## src/rtl/frame_generator_if.sv

```systemverilog
// MAC transmit-side bundle: byte stream, data-valid, first-byte ack and MAC configuration strobes.
interface frame_generator_if;
  logic [7:0] mac_tx_data;
  logic       mac_tx_dvld;
  logic       mac_tx_ack;
  logic       conf_tx_en;
  logic       conf_tx_jumbo_en;
  logic       conf_tx_no_gen_crc;

  modport master (
    output mac_tx_data, mac_tx_dvld, conf_tx_en, conf_tx_jumbo_en, conf_tx_no_gen_crc,
    input  mac_tx_ack
  );

  modport slave (
    input  mac_tx_data, mac_tx_dvld, conf_tx_en, conf_tx_jumbo_en, conf_tx_no_gen_crc,
    output mac_tx_ack
  );
endinterface

```

## src/rtl/frame_generator.sv

```systemverilog
// Builds Ethernet frames (dst, src, type, seq[, timestamp], fill) and streams them byte-wise to the MAC.
// Optional payload timestamp: define FRAME_GEN_TIMESTAMP_EN.
module frame_generator #(
  parameter int unsigned PAYLOAD_MAX = 9000,
  parameter int unsigned PAYLOAD_MIN = 46,
  parameter int unsigned LEN_W       = 14,
  parameter int unsigned GAP_W       = 16
) (
  input  logic              tx_clk,
  input  logic              reset_n,
  input  logic              start,
  input  logic              stop,
  input  logic [15:0]       burst_count,
  input  logic [LEN_W-1:0]  payload_len,
  input  logic [GAP_W-1:0]  gap_cycles,
  input  logic [47:0]       dst_mac,
  input  logic [47:0]       src_mac,
  input  logic [15:0]       eth_type,
  output logic              busy,
  output logic [31:0]       frames_sent,
  frame_generator_if.master mac
);
  localparam int unsigned IDX_W = LEN_W + 1;
  localparam int unsigned HDR_B = 14;
`ifdef FRAME_GEN_TIMESTAMP_EN
  localparam int unsigned HEAD_B = 8;
`else
  localparam int unsigned HEAD_B = 4;
`endif

  typedef enum logic [2:0] {S_IDLE, S_LOAD, S_WAIT_ACK, S_SEND, S_GAP} state_t;

  state_t             r_state, w_state_nxt;
  logic [7:0]         r_data, w_data_nxt;
  logic               r_dvld, w_dvld_nxt;
  logic               r_busy, w_busy_nxt;
  logic               r_en, w_en_nxt;
  logic               r_jumbo;
  logic [IDX_W-1:0]   r_idx, w_idx_nxt, r_last_idx;
  logic [GAP_W-1:0]   r_gap, r_gap_cnt, w_gap_cnt_nxt;
  logic [15:0]        r_burst, w_burst_nxt;
  logic               r_cont, r_last, w_last_nxt;
  logic [31:0]        r_seq, w_seq_nxt, r_frames, w_frames_nxt;
  logic [47:0]        r_dst, r_src;
  logic [15:0]        r_type;
  logic               w_latch;
  logic [LEN_W-1:0]   w_lp;
  logic [IDX_W-1:0]   w_idx_inc, w_pidx;
  logic [3:0]         w_hsel;
  logic [2:0]         w_psel;
  logic [7:0]         w_byte;
  logic [8*HDR_B-1:0] w_hdr;
  logic [8*HEAD_B-1:0] w_phead;

  // Effective payload length: pad short requests, clamp long ones.
  always_comb begin
    w_lp = payload_len;
    if (payload_len < LEN_W'(PAYLOAD_MIN))      w_lp = LEN_W'(PAYLOAD_MIN);
    else if (payload_len > LEN_W'(PAYLOAD_MAX)) w_lp = LEN_W'(PAYLOAD_MAX);
  end

`ifdef FRAME_GEN_TIMESTAMP_EN
  logic [31:0] r_ts_cnt, r_ts;
  logic        w_ts_take;
  assign w_ts_take = (r_state == S_WAIT_ACK) && mac.mac_tx_ack;

  always_ff @(posedge tx_clk or negedge reset_n) begin
    if (!reset_n) begin
      r_ts_cnt <= '0;
      r_ts     <= '0;
    end else begin
      r_ts_cnt <= r_ts_cnt + 32'd1;
      if (w_ts_take) r_ts <= r_ts_cnt;
    end
  end
  assign w_phead = {r_seq, r_ts};
`else
  assign w_phead = r_seq;
`endif

  // Byte to present next, selected from the frame index that follows the current one.
  assign w_hdr     = {r_dst, r_src, r_type};
  assign w_idx_inc = r_idx + IDX_W'(1);
  assign w_pidx    = w_idx_inc - IDX_W'(HDR_B);
  assign w_hsel    = 4'(HDR_B - 1) - 4'(w_idx_inc);
  assign w_psel    = 3'(HEAD_B - 1) - 3'(w_pidx);

  always_comb begin
    w_byte = 8'(w_pidx - IDX_W'(HEAD_B));
    if (w_idx_inc < IDX_W'(HDR_B))      w_byte = 8'(w_hdr >> {w_hsel, 3'b000});
    else if (w_pidx < IDX_W'(HEAD_B))   w_byte = 8'(w_phead >> {w_psel, 3'b000});
  end

  always_comb begin
    w_state_nxt   = r_state;
    w_data_nxt    = r_data;
    w_dvld_nxt    = r_dvld;
    w_en_nxt      = r_en;
    w_idx_nxt     = r_idx;
    w_gap_cnt_nxt = r_gap_cnt;
    w_burst_nxt   = r_burst;
    w_last_nxt    = r_last;
    w_seq_nxt     = r_seq;
    w_frames_nxt  = r_frames;
    w_latch       = 1'b0;
    case (r_state)
      S_IDLE: begin
        if (start) begin
          w_state_nxt = S_LOAD;
          w_latch     = 1'b1;
          w_en_nxt    = 1'b1;
        end
      end
      S_LOAD: begin
        w_state_nxt = S_WAIT_ACK;
        w_dvld_nxt  = 1'b1;
        w_data_nxt  = r_dst[47:40];
        w_idx_nxt   = '0;
      end
      S_WAIT_ACK: begin
        if (mac.mac_tx_ack) begin
          w_state_nxt = S_SEND;
          w_data_nxt  = w_byte;
          w_idx_nxt   = w_idx_inc;
        end
      end
      S_SEND: begin
        if (r_idx == r_last_idx) begin
          w_state_nxt   = S_GAP;
          w_dvld_nxt    = 1'b0;
          w_data_nxt    = '0;
          w_seq_nxt     = r_seq + 32'd1;
          w_frames_nxt  = r_frames + 32'd1;
          w_gap_cnt_nxt = r_gap - GAP_W'(1);
          w_burst_nxt   = r_cont ? r_burst : r_burst - 16'd1;
          w_last_nxt    = stop || (!r_cont && (r_burst == 16'd1));
        end else begin
          w_data_nxt = w_byte;
          w_idx_nxt  = w_idx_inc;
        end
      end
      S_GAP: begin
        if (r_gap_cnt == '0) begin
          if (r_last) begin
            w_state_nxt = S_IDLE;
          end else begin
            w_state_nxt = S_WAIT_ACK;
            w_dvld_nxt  = 1'b1;
            w_data_nxt  = r_dst[47:40];
            w_idx_nxt   = '0;
          end
        end else begin
          w_gap_cnt_nxt = r_gap_cnt - GAP_W'(1);
        end
      end
      default: w_state_nxt = S_IDLE;
    endcase
    w_busy_nxt = (w_state_nxt != S_IDLE);
  end

  always_ff @(posedge tx_clk or negedge reset_n) begin
    if (!reset_n) begin
      r_state    <= S_IDLE;
      r_data     <= '0;
      r_dvld     <= 1'b0;
      r_busy     <= 1'b0;
      r_en       <= 1'b0;
      r_jumbo    <= 1'b0;
      r_idx      <= '0;
      r_last_idx <= '0;
      r_gap      <= '0;
      r_gap_cnt  <= '0;
      r_burst    <= '0;
      r_cont     <= 1'b0;
      r_last     <= 1'b0;
      r_seq      <= '0;
      r_frames   <= '0;
      r_dst      <= '0;
      r_src      <= '0;
      r_type     <= '0;
    end else begin
      r_state   <= w_state_nxt;
      r_data    <= w_data_nxt;
      r_dvld    <= w_dvld_nxt;
      r_busy    <= w_busy_nxt;
      r_en      <= w_en_nxt;
      r_idx     <= w_idx_nxt;
      r_gap_cnt <= w_gap_cnt_nxt;
      r_burst   <= w_burst_nxt;
      r_last    <= w_last_nxt;
      r_seq     <= w_seq_nxt;
      r_frames  <= w_frames_nxt;
      if (w_latch) begin
        r_dst      <= dst_mac;
        r_src      <= src_mac;
        r_type     <= eth_type;
        r_jumbo    <= (w_lp > LEN_W'(1500));
        r_last_idx <= IDX_W'(w_lp) + IDX_W'(HDR_B - 1);
        r_gap      <= (gap_cycles == '0) ? GAP_W'(1) : gap_cycles;
        r_burst    <= burst_count;
        r_cont     <= (burst_count == 16'd0);
      end
    end
  end

  assign busy                   = r_busy;
  assign frames_sent            = r_frames;
  assign mac.mac_tx_data        = r_data;
  assign mac.mac_tx_dvld        = r_dvld;
  assign mac.conf_tx_en         = r_en;
  assign mac.conf_tx_jumbo_en   = r_jumbo;
  assign mac.conf_tx_no_gen_crc = 1'b0;
endmodule

```

## src/flat_wrapper.sv

```systemverilog
// flat-port wrapper written by rule: the top's interface ports become plain ports
module frame_generator_flat 
#(
  parameter int unsigned PAYLOAD_MAX = 9000,
  parameter int unsigned PAYLOAD_MIN = 46,
  parameter int unsigned LEN_W       = 14,
  parameter int unsigned GAP_W       = 16
)
  (tx_clk, reset_n, start, stop, burst_count, payload_len, gap_cycles, dst_mac, src_mac, eth_type, busy, frames_sent, mac_mac_tx_data, mac_mac_tx_dvld, mac_conf_tx_en, mac_conf_tx_jumbo_en, mac_conf_tx_no_gen_crc, mac_mac_tx_ack);
  frame_generator_if mac_i ();
  input  logic tx_clk;
  input  logic reset_n;
  input  logic start;
  input  logic stop;
  input  logic [15:0] burst_count;
  input  logic [LEN_W-1:0] payload_len;
  input  logic [GAP_W-1:0] gap_cycles;
  input  logic [47:0] dst_mac;
  input  logic [47:0] src_mac;
  input  logic [15:0] eth_type;
  output logic busy;
  output logic [31:0] frames_sent;
  output wire logic [$bits(mac_i.mac_tx_data)-1:0] mac_mac_tx_data;
  output wire logic [$bits(mac_i.mac_tx_dvld)-1:0] mac_mac_tx_dvld;
  output wire logic [$bits(mac_i.conf_tx_en)-1:0] mac_conf_tx_en;
  output wire logic [$bits(mac_i.conf_tx_jumbo_en)-1:0] mac_conf_tx_jumbo_en;
  output wire logic [$bits(mac_i.conf_tx_no_gen_crc)-1:0] mac_conf_tx_no_gen_crc;
  input wire logic [$bits(mac_i.mac_tx_ack)-1:0] mac_mac_tx_ack;
  assign mac_mac_tx_data = mac_i.mac_tx_data;
  assign mac_mac_tx_dvld = mac_i.mac_tx_dvld;
  assign mac_conf_tx_en = mac_i.conf_tx_en;
  assign mac_conf_tx_jumbo_en = mac_i.conf_tx_jumbo_en;
  assign mac_conf_tx_no_gen_crc = mac_i.conf_tx_no_gen_crc;
  assign mac_i.mac_tx_ack = mac_mac_tx_ack;
  frame_generator #(.PAYLOAD_MAX(PAYLOAD_MAX), .PAYLOAD_MIN(PAYLOAD_MIN), .LEN_W(LEN_W), .GAP_W(GAP_W)) u_core (.tx_clk(tx_clk), .reset_n(reset_n), .start(start), .stop(stop), .burst_count(burst_count), .payload_len(payload_len), .gap_cycles(gap_cycles), .dst_mac(dst_mac), .src_mac(src_mac), .eth_type(eth_type), .busy(busy), .frames_sent(frames_sent), .mac(mac_i));
endmodule
```

## config.mk

```make
export PLATFORM = ihp-sg13g2
export DESIGN_NAME = frame_generator_flat
export DESIGN_NICKNAME = d
export VERILOG_FILES = /design/src/rtl/frame_generator_if.sv /design/src/rtl/frame_generator.sv /design/src/flat_wrapper.sv
export SDC_FILE = /design/constraint.sdc
export NUM_CORES = 1
export LEC_CHECK = 0
export BUFFER_PORTS_ARGS = -buffer_cell sg13g2_buf_1
export CORE_MARGIN = 35
export CORE_UTILIZATION = 23
export DETAILED_ROUTE_END_ITERATION = 10
export GPL_ROUTABILITY_DRIVEN = 1
export HOLD_SLACK_MARGIN = 0.05
export PLACE_DENSITY = 0.45
export SYNTH_ARGS = -nofsm -noshare
export SYNTH_HDL_FRONTEND = slang
export SYNTH_SLANG_ARGS = --single-unit
export TNS_END_PERCENT = 1
```

## constraint.sdc

```tcl
create_clock -name tx_clk -period 4.4 [get_ports tx_clk]
set_clock_uncertainty 0.1 [all_clocks]
set_input_delay 0.66 -clock tx_clk [delete_from_list [all_inputs] [get_ports tx_clk]]
set_output_delay 0.66 -clock tx_clk [all_outputs]
set_load 0.02 [all_outputs]
```

# After elaboration in Yosys (flattened, before gate mapping)
# Index checks and enable logic that the tools add are counted.
dict set report op_classes {
  n_reduce_logical 20
  add_sub_neg 11
  magnitude_cmp 5
  mux 34
  n_eq_ne 13
  shifts 2
}
# cell n
set ops {}
lappend ops {{two-way mux 16 bit} 7}
lappend ops {{>> shifter 112 x 7 -> 8 bit} 1}
lappend ops {{adder 32 x 1 -> 32 bit, second input constant} 2}
lappend ops {{two-way mux 15 bit} 4}
lappend ops {{case mux 15 bit (4 select lines)} 1}
lappend ops {{logical NOT 16 bit} 3}
lappend ops {{two-way mux 8 bit} 6}
lappend ops {{subtractor 16 x 1 -> 16 bit, second input constant} 3}
lappend ops {{case mux 16 bit (2 select lines)} 1}
lappend ops {{case mux 8 bit (4 select lines)} 1}
lappend ops {{>> shifter 32 x 6 -> 8 bit} 1}
lappend ops {{two-way mux 14 bit} 2}
lappend ops {{== test 16 x 1 -> 1 bit, second input constant} 1}
lappend ops {{adder 14 x 4 -> 15 bit, second input constant} 1}
lappend ops {{adder 15 x 1 -> 15 bit, second input constant} 1}
lappend ops {{== test 15 bit} 1}
lappend ops {{< comparator 15 x 3 -> 1 bit, second input constant} 1}
lappend ops {{< comparator 15 x 4 -> 1 bit, second input constant} 1}
lappend ops {{case mux 3 bit (5 select lines)} 1}
lappend ops {{subtractor 15 x 4 -> 15 bit, second input constant} 1}
lappend ops {{greater-than comparator 14 x 11 -> 1 bit, second input constant} 1}
lappend ops {{greater-than comparator 14 bit, second input constant} 1}
lappend ops {{< comparator 14 x 6 -> 1 bit, second input constant} 1}
lappend ops {{two-way mux 3 bit} 4}
lappend ops {{other kinds (22)} 38}
dict set report word_totals {
  word_cells 103
  in_bits 163
  output_inout_bits 45
  reg_bits 271
}

# Depth between registers and ports, before layout
# Gate-level depths: netlist of the first run.
dict set report depth {
  ltp_word 8
  ltp_mapped 11
  mapped_depth_nobuf 7
}

# Worst setup path after synthesis of the first run
# Ideal clock, no wire load.
dict set report synth_timing {
  path_kind {in2reg}
  startpoint {in payload_len[0]}
  endpoint {reg u_core.r_last_idx[11]}
  setup_time_ns 0.119
  t_arrival_ns 1.650
  path_buffers 1
  stages 7
  path_slack_ns 2.531
  t_required_ns 4.181
  path_cell_list {buf_2 a21oi_1 a21oi_1 and4_1 nand4_1 mux2_1 a21o_1}
}
dict set report synth_via {
  elab_chain_cells 4
  elab_cells_between_ends 5
  classes_between {add/sub (1); order compare (2); mux (2)}
}
# item line
set synth_lines {}
lappend synth_lines {{from (decl)} flat_wrapper.sv:16} ;# input logic [LEN_W-1:0] payload_len;
lappend synth_lines {{greater-than comparator 14 bit} frame_generator.sv:59} ;# else if (payload_len > LEN_W'(PAYLOAD_MAX)) w_lp = LEN_W'(PAYLOAD_MAX);
lappend synth_lines {{two-way mux 14 bit} frame_generator.sv:59}
lappend synth_lines {{two-way mux 14 bit (*)} frame_generator.sv:58} ;# if (payload_len < LEN_W'(PAYLOAD_MIN)) w_lp = LEN_W'(PAYLOAD_MIN);
lappend synth_lines {{adder 14 x 4 -> 15 bit (*)} frame_generator.sv:198} ;# r_last_idx <= IDX_W'(w_lp) + IDX_W'(HDR_B - 1);
lappend synth_lines {{to (signal assigned)} frame_generator.sv:198}
lappend synth_lines {{to (decl)} frame_generator.sv:39} ;# logic [IDX_W-1:0] r_idx, w_idx_nxt, r_last_idx;
# Mark *: on every way between the ends. The rest lies on a longest branch, timed or not.
# A chain may end at the register's enable or synchronous reset.

# Worst setup path in the final report of the first run
dict set report layout_timing {
  startpoint {reg u_core.r_idx[0]}
  endpoint {reg u_core.r_data[7], in the netlist u_core.mac.mac_tx_data[7]}
}
dict set report layout_via {
  elab_chain_cells 8
  elab_cells_between_ends 15
  classes_between {add/sub (5); order compare (2); eq/ne (1); shift (2); mux (5)}
}
# item line
set layout_lines {}
lappend layout_lines {{from (decl)} frame_generator.sv:39}
lappend layout_lines {{from (signal assigned)} frame_generator.sv:187} ;# r_idx <= w_idx_nxt;
lappend layout_lines {{adder 15 x 1 -> 15 bit} frame_generator.sv:83} ;# assign w_idx_inc = r_idx + IDX_W'(1);
lappend layout_lines {{subtractor 15 x 4 -> 15 bit} frame_generator.sv:84} ;# assign w_pidx = w_idx_inc - IDX_W'(HDR_B);
lappend layout_lines {{subtractor 2 x 3 -> 3 bit} frame_generator.sv:86} ;# assign w_psel = 3'(HEAD_B - 1) - 3'(w_pidx);
lappend layout_lines {{>> shifter 32 x 6 -> 8 bit} frame_generator.sv:91} ;# else if (w_pidx < IDX_W'(HEAD_B)) w_byte = 8'(w_phead >> {w_psel, 3'b000});
lappend layout_lines {{two-way mux 8 bit} frame_generator.sv:91}
lappend layout_lines {{two-way mux 8 bit} frame_generator.sv:90} ;# if (w_idx_inc < IDX_W'(HDR_B)) w_byte = 8'(w_hdr >> {w_hsel, 3'b000});
lappend layout_lines {{two-way mux 8 bit (on tied branches)} {frame_generator.sv:128, frame_generator.sv:121}}
lappend layout_lines {{case mux 8 bit (4 select lines) (*)} frame_generator.sv:106} ;# case (r_state)
lappend layout_lines {{to (signal assigned)} frame_generator.sv:183} ;# r_data <= w_data_nxt;
lappend layout_lines {{to (decl)} frame_generator.sv:34} ;# logic [7:0] r_data, w_data_nxt;
# Mark *: on every way between the ends. The rest lies on a longest branch, timed or not. The select of a mux whose other input is x is not followed.

==> results.md, run 1 <==
| Quantity | Value | Unit |
|:---|:---|:---|
| Yosys reg bits | 270 | - |
| Max-Slew Margin vs Limit | 81.5 | % |
| Data arrival, critical path | 2740 | ps |
| Detailed placement HPWL | 55.4 | mm |
| Post-detailed-route wirelength per cell | 40.8 | um |
| Fillers | 7,675 | - |
| Worst vdd rail ir drop | 0.00321 | V |
| Slew @ Worst Pin | 465 | ps |
| RSZ-0062 raised after global routing | false | - |
| Initial detailed-routing violation count | 533 | - |
| Number of tapcells | 0 | - |
| Average instance area after synthesis | 19.0 | um^2 |
| Number of antenna violations at the first check in global routing | 0 | - |
| Highest fanout seen on the critical path | 8 | - |
| Placeable core region | 0.114 | mm^2 |
| Gate count after technology mapping | 1,399 | - |
| Non-filler instance count after layout | 1,673 | - |
| Gpl congestion | 0.518 | - |
| Cell chain of the critical path | buf_1 > buf_1 > buf_1 > buf_1 > buf_1 > mux4_1 > nor2_1 > o21ai_1 > o21ai_1 > a221oi_1 > or2_1 | - |
| Post-route setup TNS | 0 | ps |
| # Max-Cap Violations | 0 | - |
| Sequential fraction of the synthesis area | 49.8 | % |
| Capturing element type of the critical path | flip-flop | - |
| Clock buffers created by TritonCTS | 43 | - |
| Placed instance count | 1,623 | - |
| Delay contributed by the slowest stage of the critical path | 390 | ps |
| Clock insertion delay at the later pin of the skew report | 280 | ps |
| Pre-antenna DRT Iters | 4 | - |
| Class of the tightest hold or removal check | flip-flop to flip-flop | - |
| Net count after synthesis | 1,562 | - |
| Required time reported for the critical path endpoint | 4470 | ps |
| Chip Width | 410 | um |
| Final hold vios | 0 | - |
| DRC violations left | 0 | - |
| Reported leakage power | 5410 | nW |
| Netlist Area Pre-Place | 0.0266 | mm^2 |
| Power density over the cells | 258 | mW/mm^2 |
| Sink count of the clock tree | 270 | - |
| Number of instances on the worst hold path | 1 | - |
| Cell with the largest stage delay on the worst path | sg13g2_buf_1 | - |
| Final setup fails | 0 | - |
| Ratio of final minimum period to clock period | 60.7 | % |
| Power consumption | 7.75 | mW |
| Count of synthesis-stage warnings from yosys | 1 | - |
| Die boundary height | 410 | um |
| CTS tree | built | - |
| Number of distinct standard cells referenced by the synthesized netlist | 37 | - |
| Via/cell ratio | 6.62 | - |
| Top_reg_cell synth | sg13g2_dfrbpq_1 | - |
| I/O pin cnt | 208 | - |
| Run status | completed | - |
| Type of the worst setup path | flip-flop to flip-flop | - |
| Crit path launch type | flip-flop | - |
| Remaining antenna violation count | 0 | - |
| Cell Rows | 89 | - |
| Wire length of the first global-routing pass | 98.0 | mm |
| Cells resized by post-CTS repair | 0 | - |
| Count of antenna diodes in the layout | 0 | - |
| CTS clk-pin slew, worst paths | 30 | ps |
| Count of hold buffers inserted by post-cts repair | 0 | - |
| Initial Utilization | 23.3 | % |
| Number of nets in the finished design | 1,831 | - |
| Final min period | 2670 | ps |
| Global router's overall resource usage | 5.22 | % |
| Synth-to-layout area growth | 13.4 | % |
| Maximum clock rate | 0.374 | GHz |
| IO buf count | 206 | - |
| Total wire length | 68.2 | mm |
| CTS Buffer Depth | 3 | - |
| Final Max Slew Viols | 0 | - |
| H-Tree Level Count | 3 | - |
| Fraction of final layout cells with drive strength greater than 1 | 3.83 | % |
| Global-route congestion overflow total | 0 | - |
| Vias in the first global route | 11,900 | - |
| Postcts setup bufs | 0 | - |
| Root buf cell | sg13g2_buf_16 | - |
| Pin count of the biggest net entering global routing | 9 | - |
| Area of the die | 0.168 | mm^2 |
| Depth of the worst register-to-register path | 11 | - |
| Most numerous cell on the critical path | sg13g2_buf_1 | - |
| Routed via count | 11,100 | - |
| Max-fanout violation count | 0 | - |
## cell usage in the layout, fill, tap and decap left out
cell	instances
sg13g2_a21o_1	29
sg13g2_a21oi_1	53
sg13g2_a221oi_1	12
sg13g2_a22oi_1	29
sg13g2_and2_1	20
sg13g2_and3_1	14
sg13g2_and4_1	9
sg13g2_buf_1	336
sg13g2_buf_16	49
sg13g2_buf_2	4
sg13g2_dfrbpq_1	270
sg13g2_inv_1	62
sg13g2_inv_2	2
sg13g2_mux2_1	162
sg13g2_mux4_1	28
sg13g2_nand2_1	74
sg13g2_nand2_2	1
sg13g2_nand2b_1	11
sg13g2_nand3_1	60
sg13g2_nand3b_1	7
sg13g2_nand4_1	35
sg13g2_nor2_1	67
sg13g2_nor2_2	2
sg13g2_nor2b_1	13
sg13g2_nor3_1	59
sg13g2_nor3_2	2
sg13g2_nor4_1	29
sg13g2_nor4_2	4
sg13g2_o21ai_1	88
sg13g2_or2_1	17
sg13g2_or3_1	13
sg13g2_or4_1	11
sg13g2_tielo	1
sg13g2_xnor2_1	66
sg13g2_xor2_1	34
## kinds of logic after synthesis
family | Yosys count | share of synthesized area [%]
and+or+nand+nor | 448 | 15.9
DFF | 270 | 49.8
AOI/OAI and AO/OA | 211 | 8.05
muxes | 190 | 15.1
buffers and inverters | 179 | 5.62
xor gates and xnor gates | 100 | 5.47
other | 1 | 0.0273
## synthesized netlist by cell type, drive strengths merged (28+ instances only)
library cell,instances,area [um^2]
nand2,75,548
buf,116,1150
nor4,33,403
xnor2,66,958
mux4,28,1070
dfrbpq,270,13200
a22oi,29,315
nand3,60,544
a21o,29,368
nor3,61,568
o21ai,88,798
mux2,162,2940
nor2,69,508
a21oi,53,481
nand4,35,381
inv,63,345
xor2,34,494
## layer usage
metal | up-vias | wire length [um] | track usage [%]
Metal1 | 5764 | - | -
Metal2 | 5155 | 37500 | 13.1
Metal3 | 161 | 29600 | 8.20
Metal4 | 3 | 1120 | 0.0448
Metal5 | - | 9 | 0
## per-stage QoR
step,util [%],hold slack [ps],worst slack [ps],instance area (um^2)
final,26.4,176,1730,30100
after global routing,26.4,194,1580,30100
after CTS,26.4,180,1730,30100
after detailed placement,24.4,174,1740,27900
after global placement,24.4,166,1780,27900
after floorplan,-,160,2530,26600
## worst max-delay path: cells and delay by family (launching register included)
family | cells | cell delay [ps]
buffers and inverters | 5 | 1460
multiplexers | 1 | 310
AO/OA/AOI/OAI | 3 | 260
flip-flops | 1 | 230
AND/OR/NAND/NOR | 2 | 180
## power by group
| part | switching, mW | internal [mW] |
|---|---|---|
| registers | 0.146 | 3.67 |
| logic | 0.748 | 0.735 |
| clock network | 0.826 | 1.62 |
| total | 1.72 | 6.03 |
## area by class of cell
cell class	instances	area [um^2]	share of cell area (%)
timing repair buffer	340	2470	8.22
multi-input combinational	949	11800	39.3
tie	1	7.26	0.0241
sequential	270	13200	43.9
inverter	63	345	1.15
clock buffer	49	2220	7.38
clock inverter	1	7.26	0.0241
## worst paths after layout
check,to,slack [ps],from
max,u_core.mac.mac_tx_data[7],1730,u_core.r_idx[0]
min,u_core.frames_sent[31],180,u_core.frames_sent[31]
max reg2reg,u_core.mac.mac_tx_data[7],1730,u_core.r_idx[0]
min reg2reg,u_core.frames_sent[31],180,u_core.frames_sent[31]
max in group asynchronous,u_core.r_dst[20],2410,reset_n
min in group asynchronous,u_core.r_seq[2],840,reset_n
## registers in the layout, indices dropped and copies added, names as in the netlist
signal / count
u_core.r_dst: 48
u_core.r_src: 48
u_core.frames_sent: 32
u_core.r_seq: 32
u_core.r_burst: 16
u_core.r_gap: 16
u_core.r_gap_cnt: 16
u_core.r_type: 16
u_core.r_idx: 15
u_core.r_last_idx: 14
u_core.mac.mac_tx_data: 8
u_core.r_state: 3
u_core.busy: 1
u_core.mac.conf_tx_en: 1
u_core.mac.conf_tx_jumbo_en: 1
u_core.mac.mac_tx_dvld: 1
u_core.r_cont: 1
u_core.r_last: 1
(Power assumes the default switching activity.)
==> run 2: changes to the inputs <==
--- a/config.mk
+++ b/config.mk
@@ -11,7 +11,7 @@
 export DETAILED_ROUTE_END_ITERATION = 10
 export GPL_ROUTABILITY_DRIVEN = 1
 export HOLD_SLACK_MARGIN = 0.05
-export PLACE_DENSITY = 0.45
+export PLACE_DENSITY = 0.46
 export SYNTH_ARGS = -nofsm -noshare
 export SYNTH_HDL_FRONTEND = slang
 export SYNTH_SLANG_ARGS = --single-unit
==> constraint.sdc (replaced) <==
create_clock -name tx_clk -period 2.4 [get_ports tx_clk]
set_clock_uncertainty 0.1 [all_clocks]
set_input_delay 0.36 -clock tx_clk [delete_from_list [all_inputs] [get_ports tx_clk]]
set_output_delay 0.36 -clock tx_clk [all_outputs]
set_load 0.02 [all_outputs]
==> run 2 against run 1 <==
  * Worst setup slack lost 1400 ps
  * Critical path type unchanged
  * Final cell count increased by 1.2%
  * Combinational power rose by 80%
  * Critical endpoint is now u_core.mac.mac_tx_data[1]
  * Hold slack worse by 13 ps
  * Non-clock buffer count grew 20
  * Final area rose by 0.74%
  * Critical path depth is 3 lower
==> results.md, run 2 (synthesized netlist as in run 1, its figures left out) <==
| Quantity | Value | Unit |
|:---|:---|:---|
| Postcts setup bufs | 0 | - |
| Initial Utilization | 23.3 | % |
| Class of the tightest hold or removal check | input pin to flip-flop | - |
| Root buf cell | sg13g2_buf_16 | - |
| Post-detailed-route wirelength per cell | 39.9 | um |
| Wire length of the first global-routing pass | 96.9 | mm |
| Area of the die | 0.168 | mm^2 |
| Count of hold buffers inserted by post-cts repair | 0 | - |
| Data arrival, critical path | 2160 | ps |
| CTS Buffer Depth | 3 | - |
| Highest fanout seen on the critical path | 8 | - |
| Ratio of final minimum period to clock period | 87.5 | % |
| RSZ-0062 raised after global routing | false | - |
| H-Tree Level Count | 3 | - |
| Placeable core region | 0.114 | mm^2 |
| Run status | completed | - |
| Sink count of the clock tree | 270 | - |
| I/O pin cnt | 208 | - |
| Synth-to-layout area growth | 14.2 | % |
| Slew @ Worst Pin | 510 | ps |
| Pin count of the biggest net entering global routing | 9 | - |
| Routed via count | 11,200 | - |
| CTS clk-pin slew, worst paths | 30 | ps |
| Clock buffers created by TritonCTS | 43 | - |
| Max-fanout violation count | 0 | - |
| IO buf count | 206 | - |
| Top flop regs | u_core.r_dst: 48 flops, u_core.r_src: 48 flops | - |
| Power consumption | 14.1 | mW |
| Depth of the worst register-to-register path | 8 | - |
| Crit path launch type | flip-flop | - |
| Worst flop-to-flop path startpoint | u_core.r_idx[1] | - |
| Final setup fails | 0 | - |
| First element of the critical path | u_core.r_idx[1] | - |
| Initial detailed-routing violation count | 577 | - |
| Number of antenna violations at the first check in global routing | 0 | - |
| CTS tree | built | - |
| Final core utilization | 26.6 | % |
| Worst vdd rail ir drop | 0.0186 | V |
| Metal3 wire length | 29.8 | mm |
| Power density over the cells | 466 | mW/mm^2 |
| Maximum clock rate | 0.476 | GHz |
| # Max-Cap Violations | 0 | - |
| Crit path depth | 8 | - |
| Total wire length | 67.5 | mm |
| Vias in the first global route | 12,000 | - |
| Cells resized by post-CTS repair | 0 | - |
| Global-route congestion overflow total | 0 | - |
| Clock insertion delay at the later pin of the skew report | 280 | ps |
| Fraction of final layout cells with drive strength greater than 1 | 4.43 | % |
| Combined buffer and inverter count along the critical path | 3 | - |
| Commonest non-fill, non-tap cell in the layout | sg13g2_buf_1 | - |
| DR WL Metal4 | 720 | um |
| Global router's overall resource usage | 5.16 | % |
| Chip Width | 410 | um |
| Capturing element type of the critical path | flip-flop | - |
| Delay contributed by the slowest stage of the critical path | 300 | ps |
| Number of tapcells | 0 | - |
| Final Max Slew Viols | 0 | - |
| Timing endpoint of the critical path | u_core.mac.mac_tx_data[1] | - |
| Non-filler instance count after layout | 1,693 | - |
| Cell with the largest stage delay on the worst path | sg13g2_dfrbpq_1 | - |
| Most numerous cell on the critical path | sg13g2_buf_1 | - |
| Reg-to-reg endpoint | u_core.mac.mac_tx_data[1] | - |
| Worst setup slack for register-to-register paths | 300 | ps |
| Gpl congestion | 0.517 | - |
| Type of the worst setup path | flip-flop to flip-flop | - |
| Placed instance count | 1,643 | - |
| Detailed placement HPWL | 55.4 | mm |
| Hold_ws | 163 | ps |
| Number of nets in the finished design | 1,851 | - |
| Count of antenna diodes in the layout | 0 | - |
| Routed length on Metal2 | 37.0 | mm |
| Commonest cells after routing, fill and taps aside | sg13g2_buf_1 (345), sg13g2_dfrbpq_1 (270), sg13g2_mux2_1 (162) | - |
| Final hold vios | 0 | - |
| Cell chain of the critical path | buf_1 > buf_1 > buf_1 > mux4_1 > mux2_1 > a221oi_1 > a221oi_1 > a21o_1 | - |
| Die boundary height | 410 | um |
| Final min period | 2100 | ps |
| Reported leakage power | 5400 | nW |
| Via/cell ratio | 6.61 | - |
| Remaining antenna violation count | 0 | - |
| DRC violations left | 0 | - |
| Post-route setup TNS | 0 | ps |
| Cell Rows | 89 | - |
| Required time reported for the critical path endpoint | 2460 | ps |
| Family with the most delay on the worst path | buffers and inverters | - |
| Max-Slew Margin vs Limit | 79.7 | % |
| Fillers | 7,684 | - |
| Pre-antenna DRT Iters | 4 | - |
run 2: per-stage QoR:
| step | area (um^2) | setup slack, ps |
|---|---|---|
| floorplan | 26600 | 810 |
| global placement | 28100 | 339 |
| detailed placement | 28100 | 277 |
| CTS | 30300 | 276 |
| global route | 30300 | 148 |
| finish | 30300 | 299 |
run 2: cell type report:
type                            count  area [um^2]  area share, %
Timing Repair Buffer              360         2700           8.89
Clock buffer                       49         2220           7.33
Tie cell                            1         7.26         0.0239
Inverter                           63          345           1.14
Sequential cell                   270        13200           43.6
Clock inverter                      1         7.26         0.0239
Multi-Input combinational cell    949        11800           39.0
run 2: worst register-to-register path: stages (launching register included):
cell and delay [ps]:
sg13g2_dfrbpq_1 300, sg13g2_buf_1 190, sg13g2_buf_1 210, sg13g2_buf_1 290, sg13g2_mux4_1 290, sg13g2_mux2_1 150
sg13g2_a221oi_1 180, sg13g2_a221oi_1 140, sg13g2_a21o_1 130
run 2: where the power goes:
part	switching (mW)	internal, mW
Sequential	0.306	6.73
Combinational	1.32	1.35
Clock	1.45	2.97
run 2: worst min-delay path by stage:
| stage | start | to | slack (ps) | cells after the start |
|---|---|---|---|---|
| 2_1_floorplan | u_core.r_seq[31] | u_core.r_seq[31] | 160 | 1 |
| 6_report | burst_count[9] | u_core.r_burst[9] | 160 | 3 |
| 4_1_cts | src_mac[28] | u_core.r_src[28] | 110 | 2 |
| 5_1_grt | src_mac[1] | u_core.r_src[1] | 100 | 2 |
| 3_3_place_gp | u_core.frames_sent[31] | u_core.frames_sent[31] | 160 | 1 |
| 3_5_place_dp | u_core.frames_sent[31] | u_core.frames_sent[31] | 170 | 1 |
run 2: metal layers:
| layer | global-route usage (%) | part of all wire [%] | up-vias |
|---|---|---|---|
| Metal5 | 0 | 0 | - |
| Metal4 | 0 | 1.1 | 0 |
| Metal3 | 8.28 | 44 | 147 |
| Metal2 | 12.8 | 55 | 5244 |
| Metal1 | - | - | 5797 |
==> run 3: changes to the inputs <==
--- a/config.mk
+++ b/config.mk
@@ -8,6 +8,7 @@
 export BUFFER_PORTS_ARGS = -buffer_cell sg13g2_buf_1
 export CORE_MARGIN = 35
 export CORE_UTILIZATION = 23
+export CTS_BUF_LIST = sg13g2_buf_4
 export DETAILED_ROUTE_END_ITERATION = 10
 export GPL_ROUTABILITY_DRIVEN = 1
 export HOLD_SLACK_MARGIN = 0.05
==> run 3 against run 2 <==
  * The flow now finishes with violations (max-fanout violations)
  * Core utilization rose by 1.2 points
  * Non-clock buffer count rose by 147
  * Flip-flop and latch count did not move
  * Clock-buffer cell count rose by 16
  * Sequential share of layout area fell by 1.9 points
  * First-iteration DRC count rose by 32%
  * Worst setup slack improved by 13 ps
  * Highest routed layer is now Metal5
  * Fmax rose by 0.61%
  * Critical path depth did not move
  * Final area rose by 4.5%
==> results.md, run 3 (synthesized netlist as in run 1, its figures left out) <==
| Quantity | Value | Unit |
|:---|:---|:---|
| Failing checks | max-fanout violations | - |
| Root buf cell | sg13g2_buf_4 | - |
| Most numerous cell on the critical path | sg13g2_buf_1 | - |
| Power consumption | 12.1 | mW |
| Metal4 Usage GRT | 0.0722 | % |
| Cells resized by post-CTS repair | 0 | - |
| Max-Slew Margin vs Limit | 80.2 | % |
| Capturing element type of the critical path | flip-flop | - |
| Data arrival, critical path | 2340 | ps |
| DRC violations left | 0 | - |
| Top flop regs | u_core.r_dst: 48 flops, u_core.r_src: 48 flops | - |
| Required time reported for the critical path endpoint | 2650 | ps |
| Clock buffers created by TritonCTS | 60 | - |
| Worst vdd rail ir drop | 0.00347 | V |
| Wire length of the first global-routing pass | 100 | mm |
| Delay contributed by the slowest stage of the critical path | 380 | ps |
| Gpl congestion | 0.517 | - |
| Initial detailed-routing violation count | 764 | - |
| Global-route congestion overflow total | 0 | - |
| Reported leakage power | 5310 | nW |
| Sink count of the clock tree | 270 | - |
| Class of the tightest hold or removal check | input pin to flip-flop | - |
| Run status | complete, but fails checks | - |
| Crit path launch type | flip-flop | - |
| Final Max Slew Viols | 0 | - |
| Number of tapcells | 0 | - |
| Number of nets in the finished design | 2,015 | - |
| I/O pin cnt | 208 | - |
| Cell Rows | 89 | - |
| Type of the worst setup path | flip-flop to flip-flop | - |
| Max-fanout violation count | 1 | - |
| DR WL Metal4 | 1.20 | mm |
| Commonest cells after routing, fill and taps aside | sg13g2_buf_1 (345), sg13g2_dfrbpq_1 (270), sg13g2_mux2_1 (162) | - |
| Commonest non-fill, non-tap cell in the layout | sg13g2_buf_1 | - |
| CTS tree | built | - |
| Placed instance count | 1,643 | - |
| Detailed placement HPWL | 55.4 | mm |
| Pre-antenna DRT Iters | 5 | - |
| Routed length on Metal2 | 38.3 | mm |
| Grt Metal3 use | 8.31 | % |
| Cell chain of the critical path | buf_1 > buf_1 > buf_1 > mux4_1 > mux2_1 > nand2_1 > nand4_1 > a21o_1 | - |
| Final hold vios | 0 | - |
| Clock insertion delay at the later pin of the skew report | 460 | ps |
| IO buf count | 206 | - |
| Number of antenna violations at the first check in global routing | 1 | - |
| RSZ-0062 raised after global routing | false | - |
| Final min period | 2090 | ps |
| Synth-to-layout area growth | 19.4 | % |
| Hold_ws | 76.0 | ps |
| CTS Buffer Depth | 3 | - |
| Power density over the cells | 383 | mW/mm^2 |
| Chip Width | 410 | um |
| Non-filler instance count after layout | 1,894 | - |
| Final setup fails | 0 | - |
| Metal2 track demand over resource | 13.3 | % |
| Metal3 wire length | 30.0 | mm |
| Post-detailed-route wirelength per cell | 36.7 | um |
| Routed via count | 11,900 | - |
| Area of the die | 0.168 | mm^2 |
| Via/cell ratio | 6.28 | - |
| Global router's overall resource usage | 5.30 | % |
| Remaining antenna violation count | 0 | - |
| Post-route setup TNS | 0 | ps |
| Slew @ Worst Pin | 497 | ps |
| Maximum clock rate | 0.479 | GHz |
| # Max-Cap Violations | 0 | - |
| Vias in the first global route | 12,600 | - |
| Routing layer with the top usage in global route | Metal2 | - |
| Placeable core region | 0.114 | mm^2 |
| Cell with the largest stage delay on the worst path | sg13g2_mux4_1 | - |
| Die boundary height | 410 | um |
| Ratio of final minimum period to clock period | 87.0 | % |
| Initial Utilization | 23.3 | % |
| Pin count of the biggest net entering global routing | 9 | - |
| Highest fanout seen on the critical path | 8 | - |
| Total wire length | 69.5 | mm |
| CTS clk-pin slew, worst paths | 50 | ps |
| H-Tree Level Count | 3 | - |
| Fraction of final layout cells with drive strength greater than 1 | 5.39 | % |
-- run 3: worst paths after layout --
path	slack, ps	depth (start not counted)	endpoint	startpoint
max in group asynchronous	1240	4	u_core.r_src[13]	reset_n
setup reg to reg	310	8	u_core.mac.mac_tx_data[5]	u_core.r_idx[1]
hold reg to reg	180	1	u_core.frames_sent[31]	u_core.frames_sent[31]
setup / recovery	310	8	u_core.mac.mac_tx_data[5]	u_core.r_idx[1]
hold / removal	80	3	u_core.r_last	stop
min in group asynchronous	350	2	u_core.r_dst[15]	reset_n
-- run 3: report_power, final --
part	switching (mW)	internal (mW)
clock	1.23	1.06
sequential	0.305	6.70
combinational	1.35	1.48
-- run 3: cell type report --
type,instances,area (um^2)
clock buffers,65,943
multi-input cells,949,11800
diodes,1,5.44
flip-flops and latches,270,13200
inverters,63,345
tie cells,1,7.26
fillers,7635,82500
clock inverters,38,247
repair buffers,507,5100
-- run 3: per-layer routing --
layer,up-vias,part of all wire [%]
Metal4,2,1.7
Metal5,-,0.020
Metal2,5562,55
Metal1,6155,-
Metal3,182,43
-- run 3: what timing repair did --
action	CTS	global route
hold buffers	145	2
endpoints found under the hold margin	145	3
setup buffers	0	0
-- run 3: through the flow --
stage / utilization [%] / area (um^2) / setup WS (ps)
detailed placement: 24.6 / 28100 / 277
global placement: 24.6 / 28100 / 339
floorplan: - / 26600 / 810
finish: 27.8 / 31700 / 312
CTS: 27.7 / 31700 / 270
global route: 27.8 / 31700 / 144
-- run 3: critical path, delay by kind of cell, from the launching register on --
| family | cells | cell delay (ps) |
|---|---|---|
| muxes | 2 | 530 |
| DFF | 1 | 300 |
| and+or+nand+nor | 2 | 160 |
| buffers and inverters | 3 | 760 |
| AOI/OAI and AO/OA | 1 | 130 |
